**src/rtl/expand_vector_alu.sv**
```systemverilog
// Scalar-to-vector expansion unit: a start request latches a seed, step and opcode,
// then one output element is written per enabled cycle until the requested length is filled.
module expand_vector_alu #(
    parameter int BITS = 8,
    parameter int N    = 8
) (
    input  logic            clk,
    input  logic            rst,
    input  logic            en,
    input  logic            set,
    input  logic [BITS-1:0] in,
    input  logic [BITS-1:0] step,
    input  logic [7:0]      out_len,
    input  logic [1:0]      sel,
    output logic [BITS-1:0] out [N-1:0],
    output logic            busy,
    output logic            done,
    output logic [1:0]      state_dbg
);

    // Handshake: a request is taken on any edge with en=1 and set=1 while not busy
    // (IDLE or DONE); busy stays high for exactly len+1 enabled edges, then done holds
    // until the next accepted request or rst. Requests seen while busy are dropped.
    typedef enum logic [1:0] {
        IDLE = 2'd0,
        FILL = 2'd1,
        DONE = 2'd2
    } state_t;

    localparam logic [7:0] LAST = 8'(N - 1);

    state_t          state;
    logic [1:0]      sel_q;
    logic [BITS-1:0] step_q;
    logic [BITS-1:0] acc;
    logic [BITS-1:0] acc_next;
    logic [7:0]      len;
    logic [7:0]      idx;
    logic [7:0]      len_clamped;

    // Element indices never exceed N-1, so oversize lengths are clamped at acceptance.
    assign len_clamped = (out_len > LAST) ? LAST : out_len;

    assign state_dbg = state;

    // All opcodes wrap modulo 2^BITS through plain BITS-wide arithmetic.
    always_comb begin
        acc_next = acc;
        case (sel_q)
            2'b00:   acc_next = acc;
            2'b01:   acc_next = acc + step_q;
            2'b10:   acc_next = acc - step_q;
            2'b11:   acc_next = acc * step_q;
            default: acc_next = acc;
        endcase
    end

    always_ff @(posedge clk) begin
        if (rst) begin
            state  <= IDLE;
            busy   <= 1'b0;
            done   <= 1'b0;
            idx    <= 8'd0;
            len    <= 8'd0;
            acc    <= '0;
            sel_q  <= 2'b00;
            step_q <= '0;
            for (int i = 0; i < N; i++) begin
                out[i] <= '0;
            end
        end else if (en) begin
            case (state)
                IDLE, DONE: begin
                    if (set) begin
                        sel_q  <= sel;
                        step_q <= step;
                        len    <= len_clamped;
                        acc    <= in;
                        idx    <= 8'd0;
                        state  <= FILL;
                        busy   <= 1'b1;
                        done   <= 1'b0;
                        for (int i = 0; i < N; i++) begin
                            out[i] <= '0;
                        end
                    end
                end
                FILL: begin
                    for (int i = 0; i < N; i++) begin
                        if (idx == 8'(i)) begin
                            out[i] <= acc;
                        end
                    end
                    acc <= acc_next;
                    idx <= idx + 8'd1;
                    if (idx == len) begin
                        state <= DONE;
                        busy  <= 1'b0;
                        done  <= 1'b1;
                    end
                end
                default: begin
                    state <= IDLE;
                    busy  <= 1'b0;
                    done  <= 1'b0;
                end
            endcase
        end
    end

endmodule
```
**config.mk**
```make
export PLATFORM = ihp-sg13g2
export DESIGN_NAME = expand_vector_alu
export DESIGN_NICKNAME = d
export VERILOG_FILES = /design/src/rtl/expand_vector_alu.sv
export SDC_FILE = /design/constraint.sdc
export NUM_CORES = 1
export LEC_CHECK = 0
export BUFFER_PORTS_ARGS = -buffer_cell sg13g2_buf_2
export CELL_PAD_IN_SITES_DETAIL_PLACEMENT = 1
export CELL_PAD_IN_SITES_GLOBAL_PLACEMENT = 2
export CORE_MARGIN = 17
export CORE_UTILIZATION = 29
export DETAILED_ROUTE_END_ITERATION = 7
export HOLD_SLACK_MARGIN = 0.03
export PLACE_DENSITY = 0.77
export SYNTH_ARGS = -nofsm -noshare
export SYNTH_HDL_FRONTEND = slang
export SYNTH_SLANG_ARGS = --single-unit
```
**constraint.sdc**
```tcl
create_clock -name clk -period 4.6 [get_ports clk]
set_input_delay 0.69 -clock clk [delete_from_list [all_inputs] [get_ports clk]]
set_output_delay 0.69 -clock clk [all_outputs]
set_load 0.005 [all_outputs]
```
Word level (Yosys, flattened, before mapping):

Index checks and enable logic that the tools add are counted.

* flip-flop bits (word level): 102
* latch bits: 0
* RAM bits: 0
* memory bits (read-only): 0
* input port bits: 30
* memories kept: 0

* add/subtract/negate cells: 3
* $mul: 1
* divide/modulo/power cells: 0
* magnitude comparators: 1
* eq/ne operators: 24
* shift operators: 0
* mux-type cells: 25
* bitwise gates (word level): 0
* reductions and logical operators: 17

Operators by type and width (count)
* one-hot mux 64 bit (2 select lines): 1
* 2-to-1 mux 8 bit: 11
* 2-to-1 mux 64 bit: 1
* AND reduction 4 bit: 9
* == test 8 x 3 -> 1 bit (second input constant): 4
* one-hot mux 8 bit (2 select lines): 2
* one-hot mux 8 bit (3 select lines): 1
* inequality test 2 bit (second input constant): 11
* == test 8 x 2 -> 1 bit (second input constant): 2
* AND reduction 3 bit: 3
* adder 8 x 1 -> 8 bit (second input constant): 1
* adder 8 bit: 1
* == test 8 x 1 -> 1 bit (second input constant): 1
* == test 8 bit: 1
* > comparator 8 x 3 -> 1 bit (second input constant): 1
* logical NOT 8 bit: 1
* multiplier 8 x 8 -> 8 bit: 1
* subtractor 8 bit: 1
* == test 2 bit (second input constant): 3
* == test 2 x 1 -> 1 bit (second input constant): 2
* logical NOT 2 bit: 2
* 2-to-1 mux 1 bit: 4
* 2-to-1 mux 2 bit: 2
* one-hot mux 1 bit (2 select lines): 2
* 3 further kinds: 3

Logic depth before layout (Yosys ltp):

Gate-level depths: netlist (run 1).

* depth in word-level cells: 4
* depth in mapped cells: 12
* mapped depth without buffers: 10

Worst setup path before layout (run 1):

Ideal clock, no wire load.

* path type: input -> register
* from: input port set
* to: register idx[7]
* library setup time: 0.131 ns
* data arrival time: 1.694 ns
* required time: 4.469 ns
* path slack: 2.776 ns
* cell stages on the path: 9
* buffers on the path: 0
* cell sequence: nor2b_1 o21ai_1 nor3_1 and2_1 nand2_1 nor2_1 nand3_1 xor2_1 nor3_1

* cells in the longest elaborated chain, start to end: 2

Ends and longest elaborated chain
* from (decl): line 10 `input logic set,`
* inequality test 2 bit (no source line)
* AND reduction 3 bit (no source line)
* to (signal assigned): line 95 `idx <= idx + 8'd1;`
* to (decl): line 38 `logic [7:0] idx;`

No other way between the ends.
A chain may end at the register's enable or synchronous reset.

Worst setup path after layout (run 1):

* from: register step_q[0]
* to: register acc[6]

* cells in the longest elaborated chain, start to end: 3
* elaborated cells on any way between the ends: 5
* those cells by class: 2 x add/sub; 1 x mul; 2 x mux

Ends and longest elaborated chain
* from (decl): line 34 `logic [BITS-1:0] step_q;`
* from (signal assigned): line 76 `step_q <= step;`
* multiplier 8 x 8 -> 8 bit, or another cell as far along: line 53 `2'b11: acc_next = acc * step_q;`
* one-hot mux 8 bit (3 select lines) (*): line 49 `case (sel_q)`
* one-hot mux 8 bit (2 select lines) (*): line 72 `case (state)`
* to (signal assigned): line 78 `acc <= in;`
* to (signal assigned): line 94 `acc <= acc_next;`
* to (decl): line 35 `logic [BITS-1:0] acc;`

Mark *: on every way between the ends. The rest lies on a longest branch, timed or not.

==> results of run 1 <==
## cells by family after synthesis
logic type / Yosys count / share of synthesized area
simple gates: 357 / 0.2689
compound gates: 175 / 0.1504
flops: 95 / 0.4143
mux: 4 / 0.006461
xor+xnor: 68 / 0.08787
buf+inv: 96 / 0.07140
other cells: 1 / 0.0006461
## worst reg2reg max path, stage delays in order (launching register included)
cell      delay (ns)
dfrbpq_1        0.25
buf_1           0.17
buf_1           0.19
buf_1           0.16
nand2_1         0.10
xor2_1          0.14
xnor2_1         0.20
a21oi_1         0.09
mux2_1          0.15
o21ai_1         0.16
and2_1          0.13
xnor2_1         0.10
xnor2_1         0.09
a221oi_1        0.14
## layout by cell type, fill, tap and decap left out, types with 2 or more instances in the layout
master and instances:
nand4_1 5, or4_1 3, a21oi_1 107, o21ai_1 44
dfrbpq_1 95, mux2_1 4, xnor2_1 52, inv_1 20
nand2_2 2, or3_1 3, a21oi_2 2, or2_1 21
nor2_1 36, buf_16 16, a22oi_1 8, a221oi_1 14
buf_2 97, xor2_1 16, nor3_1 27, nand2b_1 9
and3_1 3, buf_1 64, nand2_1 128, and2_1 19
nor2b_1 11, nand3_1 84, tiehi 95
## sequential cells by signal, summed over array words and instances (netlist names)
| register | cells |
|---|---|
| len | 3 |
| done | 1 |
| sel_q | 2 |
| acc | 8 |
| out | 64 |
| idx | 8 |
| step_q | 8 |
| busy | 1 |
## area by class of cell
type                    count  area [sq um]
fillers                  2820         24530
multi-input cells         604          5770
flip-flops and latches     95          4654
repair buffers            161          1344
clock buffers              17         749.3
tie cells                  95         689.5
inverters                  19         103.4
clock inverters             1         5.443
## routing by layer
| layer | vias to the layer above | share of wire |
|---|---|---|
| Metal4 | 0 | 0.019 |
| Metal1 | 3065 | - |
| Metal2 | 2650 | 0.56 |
| Metal5 | - | 0 |
| Metal3 | 60 | 0.43 |
## power by group
group | switching (mW) | internal, mW
sequential | 0.0134 | 1.13
clock | 0.256 | 0.521
combinational | 0.110 | 0.0581
total | 0.380 | 1.71
## per-stage QoR
step	std cells	setup WS, ns
after floorplan	890	2.776
after detailed placement	974	2.385
after global routing	992	2.175
after global placement	974	2.429
after CTS	992	2.429
final	992	2.386
## worst max-delay path by stage
| stage | depth (start not counted) | start | endpoint |
|---|---|---|---|
| after detailed placement | 10 | set | idx[7]$_SDFFE_PP0P_ |
| after global placement | 10 | set | idx[7]$_SDFFE_PP0P_ |
| final | 13 | step_q[0]$_SDFFE_PP0P_ | acc[6]$_SDFFE_PP0P_ |
| after CTS | 13 | step_q[0]$_SDFFE_PP0P_ | acc[6]$_SDFFE_PP0P_ |
| after floorplan | 9 | set | idx[7]$_SDFFE_PP0P_ |
| after global routing | 13 | step_q[0]$_SDFFE_PP0P_ | acc[6]$_SDFFE_PP0P_ |
==> run_results.csv, run 1 <==
group,metric,value,unit
outcome,outcome,"finished with violations",
outcome,violations,"max-fanout violations",
drt,wl_metal3,11900,um
global_routing,grt_usage,0.07066,
synthesis,syn_inst,796,
cells_and_area,drive_gt1_frac,0.1220,
hold_path,hold_path_startpoint,"out[12]$_SDFFE_PP0P_",
die,fp.coreArea,37850,sq um
setup_path,start_kind,"register",
setup_path,worstPathArrival,2.38,ns
global_routing,grt_pass1_vias,6342,
synthesis,yosysUniqueCellTypes,34,
place,gp_routability_congestion,0.4966,
clocking,cts_resized,0,
drt,drc,0,
die,nWellTaps,0,
hold_path,hold_class,"reg2reg",
sta,timing.fmax,451.7,MHz
clocking,cts_tree,"done",
pwr,vdd_ir_drop_max,4.185,mV
sta,min_period_over_period,0.4812,
cells_and_area,utilization,0.3518,
synthesis,synth_warnings,1,
cells_and_area,fin_area,13320,sq um
synthesis,synth_common_cells,"nand2_1, a21oi_1, dfrbpq_1",
setup_path,endpoint_kind,"register",
hold_path,min_to,"out[12]$_SDFFE_PP0P_",
setup_path,regToRegStartpoint,"step_q[0]$_SDFFE_PP0P_",
drt,vias,5775,
drt,avgRoutedWirePerCell,28.17,um
die,die_h,230.8,um
clocking,cts_setup_buffers,0,
synthesis,syn_area,11230,sq um
cells_and_area,n_antenna_cell,0,
drt,ant_nets,0,
drt,first_iter_violations,233,
setup_path,cp_slowest_cell,"dfrbpq_1",
setup_path,cp_cell_sequence,"buf_1 > buf_1 > buf_1 > nand2_1 > xor2_1 > xnor2_1 > a21oi_1 > mux2_1 > o21ai_1 > and2_1 > xnor2_1 > xnor2_1 > a221oi_1",
clocking,cts_root_buf,"buf_8",
pwr,power.leakage,1493,nW
global_routing,grt_use_metal4,0.002601,
sta,maxSlewHeadroom,0.8220,
drt,routed_wirelength,27940,um
synthesis,synth_area_leader_cell,"dfrbpq_1",
sta,fin_crit,2.214,ns
sta,max_slew.worst_pin.slew,0.4464,ns
cells_and_area,area_growth,18.54,%
clocking,clk_latency,0.30,ns
setup_path,r2r_cells,13,
clocking,ctsHoldBuffers,0,
clocking,cts_buffers,17,
synthesis,yosysTopAreaCellShare,0.4143,
sta,rsz0062_at_grt,"false",
pwr,p_per_area,157.3,nW/um^2
global_routing,grt_overflow_total,0,
cells_and_area,final_nets,1023,
sta,setup-violations-final,0,
die,fp.dieArea,53270,sq um
global_routing,grt_use_metal2,0.1796,
place,post-dp-hpwl,22230,um
drt,viasPerCell,5.822,
global_routing,grt_max_degree,17,
setup_path,r2r_slack,2.39,ns
drt,wl_metal2,15520,um
sta,fanout_violations,1,
die,fp-row-count,51,
drt,drtPass1Iterations,4,
place,place_area,12560,sq um
die,start_util,0.2968,
synthesis,yosysMostFrequentCell,"nand2_1",
setup_path,worst-path-buf-inv,3,
synthesis,synthTopCellsByArea,"dfrbpq_1, a21oi_1, nand2_1, nand3_1, xnor2_1",
place,io_buffers,97,
setup_path,crit_fanout,8,
global_routing,grt.busiest_layer,"Metal2",
sta,hold_viol,0,
die,die_w,230.8,um
hold_path,worstHoldPathCells,2,
global_routing,grt_pass1_wl,43790,um
pwr,total_power,2.094,mW
sta,drv_slew,0,
global_routing,use_metal3,0.1086,
global_routing,antenna_found_initial,0,
setup_path,r2r_end,"acc[6]$_SDFFE_PP0P_",
setup_path,max_stage_delay,0.25,ns
synthesis,ys.flop_type,"dfrbpq_1",
clocking,htreeDepth,4,
drt,wl_metal4,522,um
sta,fin_worst_skew,0.009467,ns
die,design.portCount,98,
synthesis,synth-seq-cells,95,
synthesis,synthesis.area_per_instance,14.11,sq um
setup_path,path_class,"reg2reg",
clocking,clock_sinks,95,
setup_path,critical_path_required,4.76,ns
synthesis,ys_seq_area_frac,0.4143,
sta,setup-tns-final,0,ns
setup_path,cp_top_family,"XOR/XNOR gates",
clocking,cts_buffer_depth,2,
sta,hold_slack,0.3010,ns
clocking,clkTransAtPathRegs,0.03,ns
flow_run,cap_viol_max_count,0,
(Power assumes the default switching activity.)
==> run 2: changes to the inputs <==
clock period = 2.1 ns   (was 4.6 ns; I/O delays follow)
==> run_results.csv, run 2 (same netlist as run 1, synthesis figures left out) <==
group,metric,value,unit
cells_and_area,drive_gt1_frac,0.1333,
drt,viasPerCell,5.816,
sta,drv_slew,0,
die,die_w,230.8,um
sta,timing.fmax,531.4,MHz
clocking,cts_buffer_depth,2,
sta,setup-violations-final,0,
die,fp.dieArea,53270,sq um
setup_path,crit_fanout,7,
place,io_buffers,97,
sta,setup-tns-final,0,ns
cells_and_area,final_nets,1044,
die,start_util,0.2968,
setup_path,cp_cell_sequence,"buf_2 > nand2_1 > xor2_1 > xnor2_1 > xor2_1 > mux2_1 > or3_1 > and2_1 > xnor2_1 > xnor2_1 > a221oi_1",
drt,wl_metal3,12040,um
cells_and_area,area_growth,20.35,%
setup_path,start_kind,"register",
clocking,cts_buffers,17,
global_routing,grt_usage,0.07245,
sta,fanout_violations,1,
sta,maxSlewHeadroom,0.8166,
flow_run,cap_viol_max_count,0,
drt,wl_metal4,346,um
die,die_h,230.8,um
die,fp.coreArea,37850,sq um
sta,min_period_over_period,0.8961,
drt,first_iter_violations,278,
cells_and_area,final_cell_mix,"nand2_1, buf_2, a21oi_1, dfrbpq_1, tiehi",
drt,ant_nets,0,
drt,routed_wirelength,28820,um
clocking,clock_sinks,95,
setup_path,setup.worst_path.start,"acc[2]$_SDFFE_PP0P_",
global_routing,grt_max_degree,17,
global_routing,grt_pass1_vias,6381,
clocking,clk_latency,0.30,ns
global_routing,antenna_found_initial,0,
clocking,ctsHoldBuffers,0,
clocking,cts_root_buf,"buf_8",
die,nWellTaps,0,
sta,max_slew.worst_pin.slew,0.4599,ns
outcome,outcome,"finished with violations",
sta,rsz0062_at_grt,"false",
hold_path,hold_class,"in2reg",
hold_path,hold_path_startpoint,"step[2]",
setup_path,max_stage_delay,0.24,ns
cells_and_area,largest-register,"out",
clocking,cts_tree,"done",
outcome,violations,"max-fanout violations",
pwr,p_per_area,340.8,nW/um^2
global_routing,grt_pass1_wl,44550,um
place,gp_routability_congestion,0.4926,
cells_and_area,n_antenna_cell,0,
cells_and_area,largest_register_ffs,64,
place,post-dp-hpwl,22820,um
clocking,clkTransAtPathRegs,0.03,ns
die,fp-row-count,51,
sta,fin_worst_skew,0.007418,ns
drt,drtPass1Iterations,4,
setup_path,path_class,"reg2reg",
drt,vias,5892,
sta,hold_viol,0,
cells_and_area,nFillCells,2819,
setup_path,critical_path_required,2.26,ns
pwr,vdd_ir_drop_max,7.921,mV
setup_path,regToRegStartpoint,"acc[2]$_SDFFE_PP0P_",
setup_path,worstPathArrival,2.04,ns
sta,fin_crit,1.882,ns
drt,drc,0,
die,design.portCount,98,
clocking,htreeDepth,4,
global_routing,grt_overflow_total,0,
cells_and_area,multi_input_area,5779,sq um
drt,wl_metal2,16430,um
setup_path,endpoint_kind,"register",
cells_and_area,ff_latch_area,4654,sq um
cells_and_area,layout_commonest_cell,"nand2_1",
pwr,power.leakage,1479,nW
setup_path,cp_slowest_cell,"dfrbpq_1",
setup_path,crit_path_frequent_cell,"xnor2_1",
drt,avgRoutedWirePerCell,28.45,um
cells_and_area,utilization,0.3572,
run 2: area by class of cell:
type / instances / share of cell area
clock inverter: 1 / 0.0004026
multi-input combinational: 604 / 0.4275
inverter: 19 / 0.007650
tie: 95 / 0.05100
clock buffer: 17 / 0.05543
timing repair buffer: 182 / 0.1138
sequential: 95 / 0.3442
run 2: where the power goes:
part | switching (mW) | internal (mW)
Clock | 0.569 | 1.14
Combinational | 0.249 | 0.135
Sequential | 0.0273 | 2.48
Total | 0.846 | 3.76
run 2: final timing paths:
kind / to / slack, ns / cells past startpoint
worst max-delay path: acc[6]$_SDFFE_PP0P_ / 0.22 / 11
worst min-delay path: step_q[2]$_SDFFE_PP0P_ / 0.18 / 3
worst max register to register: acc[6]$_SDFFE_PP0P_ / 0.22 / 11
worst min register to register: out[27]$_SDFFE_PP0P_ / 0.30 / 2
run 2: routing by layer:
metal	up-vias	GRT usage	share of wire
Metal5	-	0	0
Metal4	0	0	0.012
Metal3	47	0.1107	0.42
Metal1	3110	-	-
Metal2	2735	0.1876	0.57
run 2: repair_timing:
action,in CTS,in global routing
endpoints found under the setup margin,0,2
resized for setup,0,2
setup buffers,0,8
run 2: per-stage QoR:
| stage | power, mW | cell area (sq um) | hold WS, ns | setup slack [ns] | std cells |
|---|---|---|---|---|---|
| after detailed placement | 2.913 | 12690 | 0.2963 | 0.1283 | 987 |
| after floorplan | 2.799 | 11920 | 0.2893 | 0.4092 | 890 |
| after global placement | 2.910 | 12690 | 0.2939 | 0.2173 | 987 |
| after global routing | 4.768 | 13520 | 0.1564 | 0.01650 | 1013 |
| after CTS | 4.643 | 13450 | 0.1483 | 0.09355 | 1005 |
| final | 4.607 | 13520 | 0.1783 | 0.2181 | 1013 |
run 2: worst max-delay path, delay by kind of cell (launching register included):
kind            cells  cell delay (ns)
xor+xnor            5             0.67
simple gates        3             0.36
flops               1             0.24
mux                 1             0.20
buf+inv             1             0.14
compound gates      1             0.14
==> run 3: changes to the inputs <==
ABC_AREA = 1   (was default)
PLACE_DENSITY = 0.78   (was 0.77)
SETUP_SLACK_MARGIN = 0.02   (was default)
SLEW_MARGIN = 40   (was default)
==> run_results.csv, run 3 <==
group,metric,value,unit
clocking,clock_sinks,95,
cells_and_area,area_growth,21.07,%
setup_path,cp_slowest_cell,"dfrbpq_2",
cells_and_area,largest_register_ffs,64,
drt,ant_nets,0,
setup_path,max_stage_delay,0.26,ns
cells_and_area,largest-register,"out",
die,design.portCount,98,
setup_path,start_kind,"register",
place,pre_cts_ws,0.04439,ns
outcome,violations,"max-fanout violations",
synthesis,synthesis.area_per_instance,13.61,sq um
synthesis,synth_compound_area_frac,0.1281,
flow_run,cap_viol_max_count,0,
die,start_util,0.2982,
pwr,vdd_ir_drop_max,36.30,mV
setup_path,critical_path_required,2.27,ns
drt,top_layer,"Metal4",
synthesis,synth_area_leader_cell,"dfrbpq_1",
hold_path,hold_path_startpoint,"step[5]",
global_routing,grt_usage,0.06735,
sta,fin_crit,1.934,ns
sta,fin_worst_skew,0.01353,ns
sta,min_period_over_period,0.9208,
synthesis,synth_common_cells,"nand2_1, a21oi_1, dfrbpq_1",
drt,first_iter_violations,174,
drt,drtPass1Iterations,4,
pwr,power.leakage,1414,nW
cells_and_area,final_cell_mix,"nand2_1, a21oi_1, buf_2, tiehi, dfrbpq_1",
synthesis,synth.area.mux_share,0,
drt,wl_metal2,14960,um
synthesis,ys.flop_type,"dfrbpq_1",
synthesis,yosysUniqueCellTypes,32,
drt,wl_metal3,10790,um
synthesis,synthTopCellsByArea,"dfrbpq_1, nand2_1, a21oi_1, xnor2_1, nand3_1",
synthesis,ys_seq_area_frac,0.4279,
cells_and_area,layout_commonest_cell,"nand2_1",
cells_and_area,fin_area,13170,sq um
cells_and_area,n_antenna_cell,0,
synthesis,yosysMostFrequentCell,"nand2_1",
synthesis,yosysTopAreaCellShare,0.4279,
sta,hold_viol,0,
global_routing,grt_pass1_vias,5934,
setup_path,cp.depth,19,
setup_path,r2r_end,"acc[7]$_SDFFE_PP0P_",
die,nWellTaps,0,
hold_path,worstHoldPathCells,3,
drt,wl_metal4,149,um
drt,viasPerCell,5.330,
place,place_area,12230,sq um
sta,drv_slew,0,
global_routing,grt_max_degree,17,
sta,setup_ws,0.1662,ns
clocking,clk_latency,0.30,ns
drt,drc,0,
sta,fanout_violations,1,
die,fp-row-count,50,
pwr,p_per_area,364.4,nW/um^2
sta,rsz0062_at_grt,"true",
clocking,htreeDepth,4,
synthesis,synth_warnings,1,
die,fp.dieArea,51830,sq um
setup_path,cp_cell_sequence,"nand2_2 > inv_1 > nand2_2 > nand2_2 > nand3_1 > nand3_1 > buf_1 > nand3_1 > nand2_1 > nand2_1 > nand2_2 > nor2_2 > o21ai_1 > nand2_2 > nand3_1 > nand3_1 > nand2_1 > nand2_2 > a21oi_2",
setup_path,worst-path-buf-inv,2,
drt,routed_wirelength,25900,um
outcome,outcome,"finished with violations",
cells_and_area,drive_gt1_frac,0.1833,
clocking,cts_tree,"done",
global_routing,grt_overflow_total,0,
synthesis,synth_comb_area_leader,"simple AND/OR/NAND/NOR gates",
setup_path,cp_top_family,"simple AND/OR/NAND/NOR gates",
synthesis,synthSimpleGateAreaFrac,0.2910,
synthesis,syn_inst,799,
clocking,cts_buffer_depth,2,
synthesis,synth_xor_area_frac,0.06139,
setup_path,worstPathArrival,2.10,ns
hold_path,min_to,"step_q[5]$_SDFFE_PP0P_",
clocking,clkTransAtPathRegs,0.03,ns
setup_path,regToRegStartpoint,"step_q[2]$_SDFFE_PP0P_",
synthesis,synth-seq-cells,95,
global_routing,grt_pass1_wl,39900,um
global_routing,antenna_found_initial,0,
place,post-dp-hpwl,20680,um
die,die_h,227.7,um
drt,vias,5495,
place,io_buffers,97,
die,die_w,227.7,um
synthesis,syn_area,10880,sq um
drt,avgRoutedWirePerCell,25.12,um
sta,setup-violations-final,0,
cells_and_area,final_nets,1062,
clocking,cts_buffers,17,
sta,maxSlewHeadroom,0.7661,
sta,timing.fmax,517.1,MHz
clocking,cts_root_buf,"buf_8",
place,gp_routability_congestion,0.4937,
sta,max_slew.worst_pin.slew,0.5865,ns
hold_path,hold_class,"in2reg",
setup_path,endpoint_kind,"register",
setup_path,crit_path_frequent_cell,"nand2_2",
setup_path,r2r_cells,19,
die,fp.coreArea,36470,sq um
setup_path,path_class,"reg2reg",
setup_path,r2r_slack,0.17,ns
setup_path,crit_fanout,8,
run 3: logic make-up after synthesis:
family                    after synthesis
and+or+nand+nor                       394
AOI/OAI and AO/OA                     150
buffers and inverters                 113
DFF                                    95
xor gates and xnor gates               46
other                                   1
run 3: routing by layer:
| layer | GRT usage | vias to the layer above |
|---|---|---|
| Metal5 | 0 | - |
| Metal4 | 0 | 0 |
| Metal2 | 0.1741 | 2478 |
| Metal3 | 0.1027 | 28 |
| Metal1 | - | 2989 |
run 3: repair_timing:
action / CTS / global route
setup endpoints to repair: 0 / 13
endpoints found under the hold margin: 0 / 0
resized for setup: 0 / 27
setup buffers: 0 / 13
hold buffers: 0 / 0
run 3: worst max path at each step:
stage	startpoint	to	slack (ns)
floorplan	step_q[3]$_SDFFE_PP0P_	acc[7]$_SDFFE_PP0P_	0.40
global placement	step_q[3]$_SDFFE_PP0P_	acc[7]$_SDFFE_PP0P_	0.1
detailed placement	step_q[3]$_SDFFE_PP0P_	acc[7]$_SDFFE_PP0P_	0.04
CTS	step_q[3]$_SDFFE_PP0P_	acc[7]$_SDFFE_PP0P_	0.03
global route	step_q[2]$_SDFFE_PP0P_	acc[7]$_SDFFE_PP0P_	-0.02
finish	step_q[2]$_SDFFE_PP0P_	acc[7]$_SDFFE_PP0P_	0.17
run 3: layout make-up:
type / count / area [sq um]
fill: 2739 / 23300
inverter: 71 / 404.6
timing repair buffer: 162 / 1357
sequential: 95 / 4670
clock buffer: 17 / 749.3
clock inverter: 1 / 5.443
tie: 95 / 689.5
multi-input combinational: 590 / 5291
run 3: per-stage QoR:
stage / setup TNS [ns] / hold slack (ns) / utilization / power (mW) / cells
3_3_place_gp: 0 / 0.2917 / 0.3354 / 3.115 / 1000
6_report: 0 / 0.1900 / 0.3610 / 4.798 / 1031
2_1_floorplan: 0 / 0.2803 / - / 3.000 / 893
4_1_cts: 0 / 0.1686 / 0.3561 / 4.831 / 1018
5_1_grt: -0.01726 / 0.1753 / 0.3610 / 4.996 / 1031
3_5_place_dp: 0 / 0.2927 / 0.3354 / 3.120 / 1000
run 3: worst reg2reg max path: stages (launching register included):
cell and delay [ns]:
dfrbpq_2 0.26, nand2_2 0.11, inv_1 0.08, nand2_2 0.07
nand2_2 0.04, nand3_1 0.14, nand3_1 0.12, buf_1 0.09
nand3_1 0.12, nand2_1 0.07, nand2_1 0.07, nand2_2 0.05
nor2_2 0.04, o21ai_1 0.17, nand2_2 0.09, nand3_1 0.05
nand3_1 0.09, nand2_1 0.06, nand2_2 0.05, a21oi_2 0.05
run 3: where the power goes:
part | internal [mW] | total (mW) | switching, mW
Clock | 1.14 | 1.69 | 0.547
Combinational | 0.196 | 0.546 | 0.349
Sequential | 2.51 | 2.56 | 0.0495
